**config.mk**
```make
export PLATFORM = asap7
export DESIGN_NAME = i2s_tone_gen_flat
export DESIGN_NICKNAME = d
export VERILOG_FILES = /design/src/rtl/i2s_pkg.sv /design/src/rtl/i2s_tone_gen_if.sv /design/src/rtl/sine_rom.sv /design/src/rtl/i2s_tone_gen.sv /design/src/flat_wrapper.sv
export SDC_FILE = /design/constraint.sdc
export NUM_CORES = 1
export LEC_CHECK = 0
export BUFFER_PORTS_ARGS = -buffer_cell BUFx2_ASAP7_75t_R
export CAP_MARGIN = 20
export CELL_PAD_IN_SITES_DETAIL_PLACEMENT = 0
export CELL_PAD_IN_SITES_GLOBAL_PLACEMENT = 2
export CORE_UTILIZATION = 25
export CORNER = BC
export CTS_CLUSTER_SIZE = 25
export DETAILED_ROUTE_END_ITERATION = 12
export PLACE_DENSITY = 0.68
export SLEW_MARGIN = 30
export SYNTH_ARGS = -nofsm -noshare
export SYNTH_HDL_FRONTEND = slang
export SYNTH_SLANG_ARGS = --single-unit
```
**constraint.sdc**
```tcl
# times in ps, capacitances in fF
create_clock -name clk -period 630 [get_ports clk]
set_input_delay 0 -clock clk [delete_from_list [all_inputs] [get_ports clk]]
set_output_delay 0 -clock clk [all_outputs]
set_load 1 [all_outputs]
```
**src/rtl/i2s_pkg.sv**
```systemverilog
// Shared types for the I2S tone generator: default sample width, the
// request FSM states and the sine quadrant encoding.
package i2s_pkg;

  localparam int I2S_DATA_BIT = 16;

  typedef enum logic [2:0] {
    ST_IDLE  = 3'd0,
    ST_ADDR  = 3'd1,
    ST_READ  = 3'd2,
    ST_SCALE = 3'd3,
    ST_WRITE = 3'd4
  } state_t;

  // Bit 0 set: descending half of the quarter (mirror the ROM index).
  // Bit 1 set: negative half-cycle (negate the ROM value).
  typedef enum logic [1:0] {
    Q_RISE     = 2'd0,
    Q_FALL     = 2'd1,
    Q_NEG_RISE = 2'd2,
    Q_NEG_FALL = 2'd3
  } quad_t;

endpackage

```
**src/rtl/i2s_tone_gen_if.sv**
```systemverilog
// Request/sample bundle between the tone generator and the I2S CDC write side.
interface i2s_tone_gen_if #(
  parameter int DATA_BIT  = i2s_pkg::I2S_DATA_BIT,
  parameter int PHASE_BIT = 24
);
  logic                       enable;
  logic [PHASE_BIT-1:0]       phase_inc;
  logic [3:0]                 vol_l;
  logic [3:0]                 vol_r;
  logic                       wr_ready;
  logic signed [DATA_BIT-1:0] audio_l;
  logic signed [DATA_BIT-1:0] audio_r;
  logic                       wr_en;
  logic                       busy;
  logic [7:0]                 missed_cnt;

  modport master (
    input  enable, phase_inc, vol_l, vol_r, wr_ready,
    output audio_l, audio_r, wr_en, busy, missed_cnt
  );

  modport slave (
    output enable, phase_inc, vol_l, vol_r, wr_ready,
    input  audio_l, audio_r, wr_en, busy, missed_cnt
  );
endinterface

```
**src/rtl/sine_rom.sv**
```systemverilog
// Quarter-wave sine ROM with synchronous read; entries are sampled at
// bin centres so every value is strictly positive.
module sine_rom #(
  parameter int LUT_BIT  = 8,
  parameter int DATA_BIT = 16
) (
  input  logic                clk,
  input  logic [LUT_BIT-1:0]  addr,
  output logic [DATA_BIT-1:0] data
);

  localparam int DEPTH = 1 << LUT_BIT;

  // Elaboration-time Taylor series keeps the table free of tool math calls.
  function automatic logic [DATA_BIT-1:0] rom_value(input int i);
    real x;
    real term;
    real acc;
    real amp;
    x    = 1.5707963267948966 * (real'(i) + 0.5) / real'(DEPTH);
    term = x;
    acc  = x;
    for (int k = 1; k < 12; k++) begin
      term = -term * x * x / real'((2 * k) * (2 * k + 1));
      acc  = acc + term;
    end
    amp = real'((64'd1 << (DATA_BIT - 1)) - 64'd1);
    return DATA_BIT'($rtoi(amp * acc + 0.5));
  endfunction

  logic [DATA_BIT-1:0] rom_tbl [DEPTH];

  for (genvar i = 0; i < DEPTH; i++) begin : g_entry
    localparam logic [DATA_BIT-1:0] VALUE = rom_value(i);
    assign rom_tbl[i] = VALUE;
  end

  always_ff @(posedge clk) begin
    data <= rom_tbl[addr];
  end

endmodule

```
**src/rtl/i2s_tone_gen.sv**
```systemverilog
// Sine tone generator answering one-cycle sample requests from the I2S CDC
// stage with a volume-scaled stereo sample and a single write strobe.
module i2s_tone_gen
  import i2s_pkg::*;
#(
  parameter int DATA_BIT  = I2S_DATA_BIT,
  parameter int PHASE_BIT = 24,
  parameter int LUT_BIT   = 8
) (
  input logic            clk,
  input logic            reset,
  i2s_tone_gen_if.master bus
);

  state_t                     state;
  logic [PHASE_BIT-1:0]       phase;
  logic [PHASE_BIT-1:0]       inc_cap;
  logic [3:0]                 vol_l_cap;
  logic [3:0]                 vol_r_cap;
  logic                       en_cap;
  quad_t                      quad_p0;
  logic [LUT_BIT-1:0]         addr_p0;
  logic [DATA_BIT-1:0]        rom_p1;
  logic signed [DATA_BIT-1:0] raw_p1;
  logic signed [DATA_BIT-1:0] audio_l;
  logic signed [DATA_BIT-1:0] audio_r;
  logic                       wr_en;
  logic                       busy;
  logic [7:0]                 missed_cnt;
  quad_t                      quad_cur;
  logic [LUT_BIT-1:0]         idx_cur;

  function automatic logic signed [DATA_BIT-1:0] attenuate(
    input logic signed [DATA_BIT-1:0] x,
    input logic [3:0]                 sh
  );
    return x >>> sh;
  endfunction

  function automatic logic [7:0] sat_inc(input logic [7:0] x);
    return (x == 8'hFF) ? x : x + 8'd1;
  endfunction

  assign quad_cur = quad_t'(phase[PHASE_BIT-1 -: 2]);
  assign idx_cur  = phase[PHASE_BIT-3 -: LUT_BIT];

  sine_rom #(
    .LUT_BIT  (LUT_BIT),
    .DATA_BIT (DATA_BIT)
  ) u_rom (
    .clk  (clk),
    .addr (addr_p0),
    .data (rom_p1)
  );

  // ROM magnitude is at most 2^(DATA_BIT-1)-1, so negation cannot overflow.
  assign raw_p1 = quad_p0[1] ? -$signed(rom_p1) : $signed(rom_p1);

  always_ff @(posedge clk) begin
    if (reset) begin
      state      <= ST_IDLE;
      phase      <= '0;
      inc_cap    <= '0;
      vol_l_cap  <= '0;
      vol_r_cap  <= '0;
      en_cap     <= 1'b0;
      quad_p0    <= Q_RISE;
      addr_p0    <= '0;
      audio_l    <= '0;
      audio_r    <= '0;
      wr_en      <= 1'b0;
      busy       <= 1'b0;
      missed_cnt <= '0;
    end else begin
      wr_en <= 1'b0;
      if (bus.wr_ready && state != ST_IDLE) begin
        missed_cnt <= sat_inc(missed_cnt);
      end
      unique case (state)
        ST_IDLE: begin
          if (bus.wr_ready) begin
            inc_cap   <= bus.phase_inc;
            vol_l_cap <= bus.vol_l;
            vol_r_cap <= bus.vol_r;
            en_cap    <= bus.enable;
            busy      <= 1'b1;
            state     <= ST_ADDR;
          end
        end
        // p0: quadrant decode and mirrored ROM address
        ST_ADDR: begin
          quad_p0 <= quad_cur;
          addr_p0 <= quad_cur[0] ? ~idx_cur : idx_cur;
          state   <= ST_READ;
        end
        // p1: ROM output registers inside sine_rom
        ST_READ: begin
          state <= ST_SCALE;
        end
        // p2: sign, attenuation and output registers
        ST_SCALE: begin
          if (en_cap) begin
            audio_l <= attenuate(raw_p1, vol_l_cap);
            audio_r <= attenuate(raw_p1, vol_r_cap);
          end else begin
            audio_l <= '0;
            audio_r <= '0;
          end
          wr_en <= 1'b1;
          state <= ST_WRITE;
        end
        ST_WRITE: begin
          phase <= en_cap ? phase + inc_cap : '0;
          busy  <= 1'b0;
          state <= ST_IDLE;
        end
        default: begin
          busy  <= 1'b0;
          state <= ST_IDLE;
        end
      endcase
    end
  end

  assign bus.audio_l    = audio_l;
  assign bus.audio_r    = audio_r;
  assign bus.wr_en      = wr_en;
  assign bus.busy       = busy;
  assign bus.missed_cnt = missed_cnt;

endmodule

```
**src/flat_wrapper.sv**
```systemverilog
// flat-port wrapper written by rule: the top's interface ports become plain ports
module i2s_tone_gen_flat import i2s_pkg::*;
#(
  parameter int DATA_BIT  = I2S_DATA_BIT,
  parameter int PHASE_BIT = 24,
  parameter int LUT_BIT   = 8
)
  (clk, reset, bus_enable, bus_phase_inc, bus_vol_l, bus_vol_r, bus_wr_ready, bus_audio_l, bus_audio_r, bus_wr_en, bus_busy, bus_missed_cnt);
  i2s_tone_gen_if #(.DATA_BIT(DATA_BIT), .PHASE_BIT(PHASE_BIT)) bus_i ();
  input logic clk;
  input logic reset;
  input wire logic [$bits(bus_i.enable)-1:0] bus_enable;
  input wire logic [$bits(bus_i.phase_inc)-1:0] bus_phase_inc;
  input wire logic [$bits(bus_i.vol_l)-1:0] bus_vol_l;
  input wire logic [$bits(bus_i.vol_r)-1:0] bus_vol_r;
  input wire logic [$bits(bus_i.wr_ready)-1:0] bus_wr_ready;
  output wire logic [$bits(bus_i.audio_l)-1:0] bus_audio_l;
  output wire logic [$bits(bus_i.audio_r)-1:0] bus_audio_r;
  output wire logic [$bits(bus_i.wr_en)-1:0] bus_wr_en;
  output wire logic [$bits(bus_i.busy)-1:0] bus_busy;
  output wire logic [$bits(bus_i.missed_cnt)-1:0] bus_missed_cnt;
  assign bus_i.enable = bus_enable;
  assign bus_i.phase_inc = bus_phase_inc;
  assign bus_i.vol_l = bus_vol_l;
  assign bus_i.vol_r = bus_vol_r;
  assign bus_i.wr_ready = bus_wr_ready;
  assign bus_audio_l = bus_i.audio_l;
  assign bus_audio_r = bus_i.audio_r;
  assign bus_wr_en = bus_i.wr_en;
  assign bus_busy = bus_i.busy;
  assign bus_missed_cnt = bus_i.missed_cnt;
  i2s_tone_gen #(.DATA_BIT(DATA_BIT), .PHASE_BIT(PHASE_BIT), .LUT_BIT(LUT_BIT)) u_core (.clk(clk), .reset(reset), .bus(bus_i));
endmodule
```
Word-level counts from Yosys, hierarchy flattened
Memories as Yosys holds them, arrays and structs flattened. A register that Yosys moved wholly into a read port is not among the register bits.
Index checks and enable logic that the tools add are counted.
{"block": "classes", "mux": 10, "add_sub_neg": 3, "eq_ne": 6, "bitwise_logic": 4, "n_shift": 2, "n_reduce_logical": 7}
{"operator": "16-bit two-way mux", "n": 3}
{"operator": "16-bit by 4-bit >>> shifter with 16-bit output", "n": 2}
{"operator": "24-bit adder", "n": 1}
{"operator": "24-bit two-way mux", "n": 1}
{"operator": "16-bit negation", "n": 1}
{"operator": "3-bit one-hot mux with 4 select lines", "n": 1}
{"operator": "8-bit inverter with 9-bit output", "n": 1}
{"operator": "8-bit by 1-bit adder with 8-bit output, second input constant", "n": 1}
{"operator": "8-bit equality test, second input constant", "n": 1}
{"operator": "8-bit two-way mux", "n": 1}
{"operator": "8-bit inverter", "n": 1}
{"operator": "3-bit by 2-bit equality test with 1-bit output, second input constant", "n": 2}
{"operator": "2-bit AND reduction", "n": 3}
{"operator": "3-bit by 1-bit equality test with 1-bit output, second input constant", "n": 1}
{"operator": "3-bit equality test, second input constant", "n": 1}
{"operator": "3-bit zero test", "n": 1}
{"operator": "3-bit two-way mux", "n": 1}
{"operator": "3-bit nonzero test", "n": 1}
{"operator": "3-bit OR reduction", "n": 1}
{"operator": "1-bit two-way mux", "n": 2}
{"operator": "2-bit != test, second input constant", "n": 1}
{"operator": "1-bit inverter", "n": 2}
{"operator": "1-bit one-hot mux with 2 select lines", "n": 1}
{"operator": "1-bit logical AND", "n": 1}
{"block": "totals", "ff_bits": 112, "mem_count": 1, "input_bits": 36, "out_inout_bits": 42, "romBits": 4096, "word_cells": 46}
{"memory": "(no name shown)", "depth": 256, "width": 16, "rd": 1, "rd_clocked_by_memory_dff": 1, "wr": 0, "line_no": "sine_rom.sv:39", "source": "data <= rom_tbl[addr];"}

Longest topological paths before layout
Gate-level depths: netlist (run 1).
{"block": "logic_depth", "depth_word": 4, "ltp_mapped": 11, "mapped_depth_nobuf": 10}

Cells and area by module
A second synthesis (run 1) with hierarchy kept.
{"block": "unflattened", "hier_cells": 1819, "area_unflattened_um2": 203.785}
{"mod": "i2s_tone_gen", "instances": 1, "seq_area_each_um2": 32.076, "area_per_inst_um2": 131.555, "cells_each": 1100}
{"mod": "sine_rom", "instances": 1, "seq_area_each_um2": 4.374, "area_per_inst_um2": 72.229, "cells_each": 719}

Worst setup path before layout (run 1)
Ideal clock, no wire load.
{"block": "synth_path", "path_kind": "register -> register", "startpoint": "reg u_core.inc_cap[0]", "endpoint": "reg u_core.phase[22]", "synth_period_minus_slack_ps": 271.3, "stages_incl_launch_ff": 11, "n_path_buf": 0, "slack_ps": 358.7, "required_time_ps": 614.9, "arrival_ps": 256.2, "setup_ps": 15.1, "cell_sequence": "DFFHQNx1 NOR2x1 FAx1 MAJx2 MAJx2 OAI21x1 AO211x2 OA211x2 OA21x2 AND5x1 OR5x2"}
{"block": "synth_between", "elab_chain_cells": 2}
{"item": "from (decl)", "line_no": "i2s_tone_gen.sv:17", "source": "logic [PHASE_BIT-1:0] inc_cap;"}
{"item": "from (signal assigned)", "line_no": "i2s_tone_gen.sv:82", "source": "inc_cap <= bus.phase_inc;"}
{"item": "24-bit adder", "line_no": "i2s_tone_gen.sv:113", "source": "phase <= en_cap ? phase + inc_cap : '0;"}
{"item": "24-bit two-way mux", "line_no": "i2s_tone_gen.sv:113"}
{"item": "to (signal assigned)", "line_no": "i2s_tone_gen.sv:113"}
{"item": "to (decl)", "line_no": "i2s_tone_gen.sv:16", "source": "logic [PHASE_BIT-1:0] phase;"}
Every way passes these cells.
A chain may end at the register's enable or synchronous reset.

Worst setup path after layout (run 1)
{"block": "layout_path", "startpoint": "reg u_core.addr_p0[2]", "endpoint": "reg u_core.u_rom.data[0]"}
{"block": "layout_between", "elab_chain_cells": 1}
{"item": "from (decl)", "line_no": "i2s_tone_gen.sv:22", "source": "logic [LUT_BIT-1:0] addr_p0;"}
{"item": "from (signal assigned)", "line_no": "i2s_tone_gen.sv:93", "source": "addr_p0 <= quad_cur[0] ? ~idx_cur : idx_cur;"}
{"item": "8-bit inverter with 9-bit output (not written as such)", "line_no": "sine_rom.sv:39"}
{"item": "to (decl)", "line_no": "sine_rom.sv:9", "source": "output logic [DATA_BIT-1:0] data"}
Every way passes these cells.

==> flow_metrics.tcl, run 1 <==
set metrics [dict create \
    cts_resized 0 \
    ys_warn_count 1 \
    grt_overflow 0 \
    hp-start "bus_vol_l[1]" \
    worst_pin_slew_ps 201 \
    cp.arrival_ps 442 \
    cellLeakagePower_nw 147 \
    r2r_start "u_core.addr_p0[2]$_SDFFE_PP0P_" \
    cts_made_buffers 17 \
    core_region_area_um2 805 \
    area_growth_pct 8.73 \
    die-height_um 30.5 \
    nNetsFinal 1894 \
    power_density_nw_per_um2 7430 \
    clkLatencyLatePin_ps 61 \
    worstSetupStartpointType "flip-flop" \
    crit_path_max_incr_delay_ps 93 \
    path_max_fanout 51 \
    worstRegToRegCells 9 \
    regToRegSetupSlack_ps 237 \
    hold_path_end "u_core.vol_l_cap[1]$_SDFFE_PP0P_" \
    place_hpwl_mm 4.29 \
    antenna_cells 0 \
    synth-seq-cells 125 \
    maxSlewViolCount 0 \
    worst_slack_ps 237 \
    gp_congestion 0.614 \
    grt_setup_unrepaired "no" \
    drt_wl_total_mm 6.31 \
    dr.pass1.iters 6 \
    portBuffers 77 \
    fmax_mhz 2540 \
    start_util_pct 25.2 \
    ys_types 45 \
    slew_headroom_pct 37.3 \
    clock-sinks 125 \
    final.setup_skew_ps 5.43 \
    vdd_drop_max_v 0.00359 \
    hold_violations 0 \
    fill_cells 3713 \
    path_clk_slew_ps 11 \
    grt_usage_pct 7.88 \
    grt_max_degree 113 \
    status "finished, final reports clean" \
    wl_per_cell_um 2.96 \
    crit_path_end_kind "flip-flop" \
    ys_seq_area_share_pct 18.0 \
    async_flop_share_pct 0 \
    grt_pass1_vias 15700 \
    viasPerCell 8.43 \
    die-area_um2 928 \
    rows 105 \
    crit_buf_inv 3 \
    antenna_left 0 \
    synth_nets 1836 \
    ioPinCount 78 \
    drc 0 \
    worstPathRequired_ps 678 \
    cts_tree "built" \
    fin_tns_setup_ps 0 \
    die-width_um 30.5 \
    drv_cap 0 \
    cpMaxStageDelayCell "DFFHQNx2" \
    syn_area_um2 203 \
    ys.flop_type "DFFHQNx1" \
    pre_cts_ws_ps 257 \
    synth.avg_cell_area_um2 0.113 \
    worstSetupPathType "reg -> reg" \
    syn-instance-count 1799 \
    whs_path_depth 5 \
    crit_chain "INVx1 -> BUFx3 -> NAND2x1 -> INVx1 -> AO32x1 -> AO222x2 -> NOR2x1 -> AO21x1 -> AO32x1" \
    drive_above_1_share_pct 42.4 \
    whs_ps 2.39 \
    grt_pass1_wl_mm 9.24 \
    hold_class "in -> reg" \
    crit_family "buffers and inverters" \
    num_vias 18000 \
    h-tree-depth 4 \
    reg2reg_to "u_core.u_rom.data[0]$_DFF_P_" \
    finalSetupViolCount 0 \
    first_iter_violations 487 \
    fin_crit_ps 393 \
    cts_buffer_depth 2 \
    root_buffer "BUFx8" \
    timing.final.crit_share_pct 62.4 \
]
state kept, by name (all words and copies together) (netlist names):
signal and flops:
u_core.vol_l_cap 4, u_core.bus.missed_cnt 8, u_core.bus.audio_r 16, u_core.bus.audio_l 15, u_core.bus.busy 1, u_core.state 3
u_core.bus.wr_en 1, u_core.vol_r_cap 4, u_core.u_rom.data 15, u_core.phase 24, u_core.quad_p0 1, u_core.inc_cap 24
u_core.en_cap 1, u_core.addr_p0 8
per-layer routing:
layer	track usage, %	up-vias	wire [µm]
M1	-	6651	-
M2	19.1	10000	2610
M3	16.1	1193	3060
M4	1.44	112	527
M5	1.44	2	115
M6	0	0	1
M7	0	-	0
final cells by class:
class | instances | area (µm²) | area share, %
flip-flops and latches | 125 | 36.5 | 16.6
clock inverters | 10 | 0.948 | 0.430
well taps | 263 | 7.67 | 3.48
clock buffers | 21 | 6.28 | 2.85
repair buffers | 229 | 17.2 | 7.81
inverters | 114 | 5.00 | 2.27
multi-input cells | 1370 | 147 | 66.6
placed cells by master, fill, tap and decap left out, types with 6 or more instances in the layout:
master,count
BUFx2,212
AO21x1,199
NAND2x1,134
OA21x2,130
AND2x2,120
DFFHQNx1,120
INVx1,113
OA211x2,110
OR3x1,76
AND3x1,75
NOR2x1,70
AO221x1,66
OR2x2,53
XOR2x2,41
AOI21x1,31
AO32x1,30
OR4x1,28
OAI21x1,23
AND4x1,23
XNOR2x2,21
MAJx2,19
OAI22x1,17
AOI211x1,16
BUFx16f,16
BUFx3,14
AOI221x1,11
AO22x1,10
OR5x1,8
AOI22x1,7
AND5x1,7
NAND3x1,6
INVx5,6
cells by family (layout without fill, tap and decap cells):
family	Yosys count	after routing	synth area share [%]
simple gates	608	608	27.3
buf+inv	304	374	9.62
xor+xnor	63	63	5.00
compound gates	679	679	38.8
flops	125	125	18.0
fa+ha+maj	20	20	1.33
report_power, final:
| group | internal (W) | total, W | switching [W] |
|---|---|---|---|
| clock | 0.000298 | 0.000463 | 0.000165 |
| sequential | 0.000345 | 0.000430 | 0.0000848 |
| combinational | 0.000381 | 0.000743 | 0.000362 |
how the worst max path moves through the flow:
stage	depth (start not counted)	start	to
floorplan	10	u_core.inc_cap[0]$_SDFFE_PP0P_	u_core.phase[22]$_SDFFE_PP0P_
global placement	9	u_core.addr_p0[0]$_SDFFE_PP0P_	u_core.u_rom.data[6]$_DFF_P_
detailed placement	9	u_core.addr_p0[0]$_SDFFE_PP0P_	u_core.u_rom.data[8]$_DFF_P_
CTS	9	u_core.addr_p0[0]$_SDFFE_PP0P_	u_core.u_rom.data[6]$_DFF_P_
global route	9	u_core.addr_p0[0]$_SDFFE_PP0P_	u_core.u_rom.data[8]$_DFF_P_
finish	9	u_core.addr_p0[2]$_SDFFE_PP0P_	u_core.u_rom.data[0]$_DFF_P_
worst min-delay path: stages:
cell,delay [ps]
BUFx2,11
BUFx2,13
BUFx2,14
OA211x2,21
BUFx2,13
through the flow:
stage	cells	utilization [%]	cell area (µm²)	total power [W]
3_5_place_dp	1967	25.2	203	0.00115
2_1_floorplan	1799	-	203	0.00107
5_1_grt	2132	27.3	220	0.00168
6_report	2132	27.3	220	0.00164
4_1_cts	2131	27.3	220	0.00163
3_3_place_gp	1965	25.2	203	0.00115
synth_stat cells (all sizes together), types with 6 or more instances:
cell type / instances / share of area (%)
AOI211: 16 / 1.4
OR4: 28 / 1.4
AO21: 199 / 8.6
OA21: 130 / 6.6
XOR2: 41 / 3.2
NAND2: 134 / 5.8
XNOR2: 22 / 1.7
OAI21: 23 / 1.3
INV: 114 / 2.5
AO221: 66 / 4.8
OA211: 110 / 6.3
AOI221: 11 / 1.1
OR2: 53 / 2.3
OR5: 9 / 0.53
AND3: 75 / 3.2
NAND3: 6 / 0.48
AOI21: 31 / 1.8
NOR2: 70 / 3.0
AO32: 30 / 1.7
AND2: 120 / 5.2
AND5: 7 / 0.40
BUF: 190 / 7.2
AND4: 26 / 1.3
OR3: 76 / 3.3
MAJ: 19 / 1.2
AOI22: 7 / 0.50
DFFHQN: 125 / 18
AO22: 10 / 0.65
OAI22: 17 / 1.2
what timing repair did:
action / CTS / global route
setup buffers: 0 / 0
endpoints found under the hold margin: 40 / 1
hold buffers: 133 / 1
No activity file was read; power rests on OpenSTA's default activity.
==> run 2: changes to the inputs <==
--- a/config.mk
+++ b/config.mk
@@ -13,7 +13,7 @@
 export CORNER = BC
 export CTS_CLUSTER_SIZE = 25
 export DETAILED_ROUTE_END_ITERATION = 12
-export PLACE_DENSITY = 0.68
+export PLACE_DENSITY = 0.7
 export SLEW_MARGIN = 30
 export SYNTH_ARGS = -nofsm -noshare
 export SYNTH_HDL_FRONTEND = slang
==> constraint.sdc (replaced) <==
# times in ps, capacitances in fF
create_clock -name clk -period 335 [get_ports clk]
set_input_delay 0 -clock clk [delete_from_list [all_inputs] [get_ports clk]]
set_output_delay 0 -clock clk [all_outputs]
set_load 1 [all_outputs]
==> run 2 against run 1 <==
Effect of this change: the flow now finishes with violations (hold timing); register-to-register slack worse by 210 ps; clock power up 100%; largest power group unchanged; first-iteration DRC count down 4.7%; clock-buffer cell count up 2; sequential power up 76%; critical path depth unchanged; routed wire length down 0.49%; sequential cell count unchanged; sequential share of layout area down 0.40 points.
==> flow_metrics.tcl, run 2 (synthesized netlist as in run 1, its figures left out) <==
set metrics [dict create \
    slew_headroom_pct 40.0 \
    worst_pin_slew_ps 192 \
    place_area_um2 208 \
    drc 0 \
    cp.arrival_ps 356 \
    finalSetupViolCount 0 \
    cts_made_buffers 17 \
    viasPerCell 8.34 \
    core_region_area_um2 805 \
    portBuffers 77 \
    die-height_um 30.5 \
    clkLatencyLatePin_ps 63 \
    design_area_um2 226 \
    cts_resized 0 \
    start_util_pct 25.2 \
    drv_cap 0 \
    drive_above_1_share_pct 43.9 \
    timing.final.crit_share_pct 92.4 \
    hold_class "in -> reg" \
    grt_usage_pct 7.83 \
    fmax_mhz 3230 \
    path_max_fanout 47 \
    fin_util_pct 28.0 \
    status "finished, violations left" \
    maxSlewViolCount 0 \
    antenna_left 0 \
    h-tree-depth 4 \
    worstSetupStartpointType "flip-flop" \
    antenna_cells 0 \
    grt_pass1_vias 15800 \
    wl_per_cell_um 2.88 \
    die-width_um 30.5 \
    worstSetupPathType "reg -> reg" \
    cts_setup_buffers 0 \
    fin_tns_setup_ps 0 \
    ioPinCount 78 \
    cellLeakagePower_nw 154 \
    violations "hold timing" \
    top_regs "u_core.inc_cap: 24 flops, u_core.phase: 24 flops, u_core.bus.audio_r: 16 flops" \
    place_hpwl_mm 4.39 \
    final_common_cell "BUFx2" \
    nNetsFinal 1942 \
    drt_wl_total_mm 6.28 \
    grt_pass1_wl_mm 9.27 \
    area_growth_pct 11.4 \
    fin_crit_ps 310 \
    whs_path_depth 4 \
    clock-sinks 125 \
    power_density_nw_per_um2 14000 \
    hold_violations 2 \
    cts_buffer_depth 2 \
    num_vias 18200 \
    cts_tree "built" \
    grt_max_degree 70 \
    grt_setup_unrepaired "no" \
    root_buffer "BUFx8" \
    die-area_um2 928 \
    worstPathRequired_ps 382 \
    crit_path_end_kind "flip-flop" \
    rows 105 \
    dr.pass1.iters 5 \
    final_cell_mix "BUFx2 (212), AO21x1 (199), NAND2x1 (134), OA21x2 (130)" \
    final.setup_skew_ps 7.53 \
    worstRegToRegCells 9 \
    path_clk_slew_ps 11 \
    design_power_total_w 0.00315 \
    vdd_drop_max_v 0.00553 \
    grt_overflow 0 \
    gp_congestion 0.610 \
    first_iter_violations 464 \
    whs_ps -0.236 \
]
[run 2: where the power goes]
part | internal, W | switching, W
logic | 0.000726 | 0.000738
registers | 0.000648 | 0.000108
clock network | 0.000621 | 0.000309
total | 0.00200 | 0.00116
[run 2: final timing paths]
| kind | end | slack (ps) | from |
|---|---|---|---|
| worst max-delay path | u_core.u_rom.data[8]$_DFF_P_ | 25 | u_core.addr_p0[3]$_SDFFE_PP0P_ |
| worst min register to register | u_core.bus.audio_r[4]$_SDFFE_PP0P_ | 36 | u_core.bus.audio_r[4]$_SDFFE_PP0P_ |
| worst max register to register | u_core.u_rom.data[8]$_DFF_P_ | 25 | u_core.addr_p0[3]$_SDFFE_PP0P_ |
| worst min-delay path | u_core.bus.audio_r[10]$_SDFFE_PP0P_ | -0.2 | reset |
[run 2: repair_timing]
action,4_1_cts,5_1_grt
setup endpoints to repair,0,0
endpoints found under the hold margin,46,2
hold buffers,133,2
[run 2: worst max-delay path, cell delays in order, from the launching register on]
cell and delay (ps):
DFFHQNx2 73, INVx1 17, BUFx6f 24, AND3x1 32
OR3x1 24, AO21x1 15, AO221x1 19, OA211x2 26
NOR2x1 7, AO21x1 17
[run 2: cell type report]
cell class	count	area [µm²]
Fill cell	3691	580
Multi-Input combinational cell	1370	147
Sequential cell	125	36.5
Timing Repair Buffer	277	22.0
Tap cell	263	7.67
Clock buffer	23	7.00
Inverter	114	5.00
Clock inverter	8	0.977
[run 2: per-stage QoR]
stage,std cells,worst slack (ps)
2_1_floorplan,1799,63.7
3_3_place_gp,2014,48.6
3_5_place_dp,2014,46.7
4_1_cts,2178,47.3
5_1_grt,2180,29.6
6_report,2180,25.4
[run 2: routing by layer]
layer	wire length (µm)	vias up	GRT usage, %
M1	-	6748	-
M7	0	-	0
M3	3070	1302	16.0
M2	2430	10000	18.9
M6	1	0	0
M5	89	2	1.18
M4	680	87	1.81
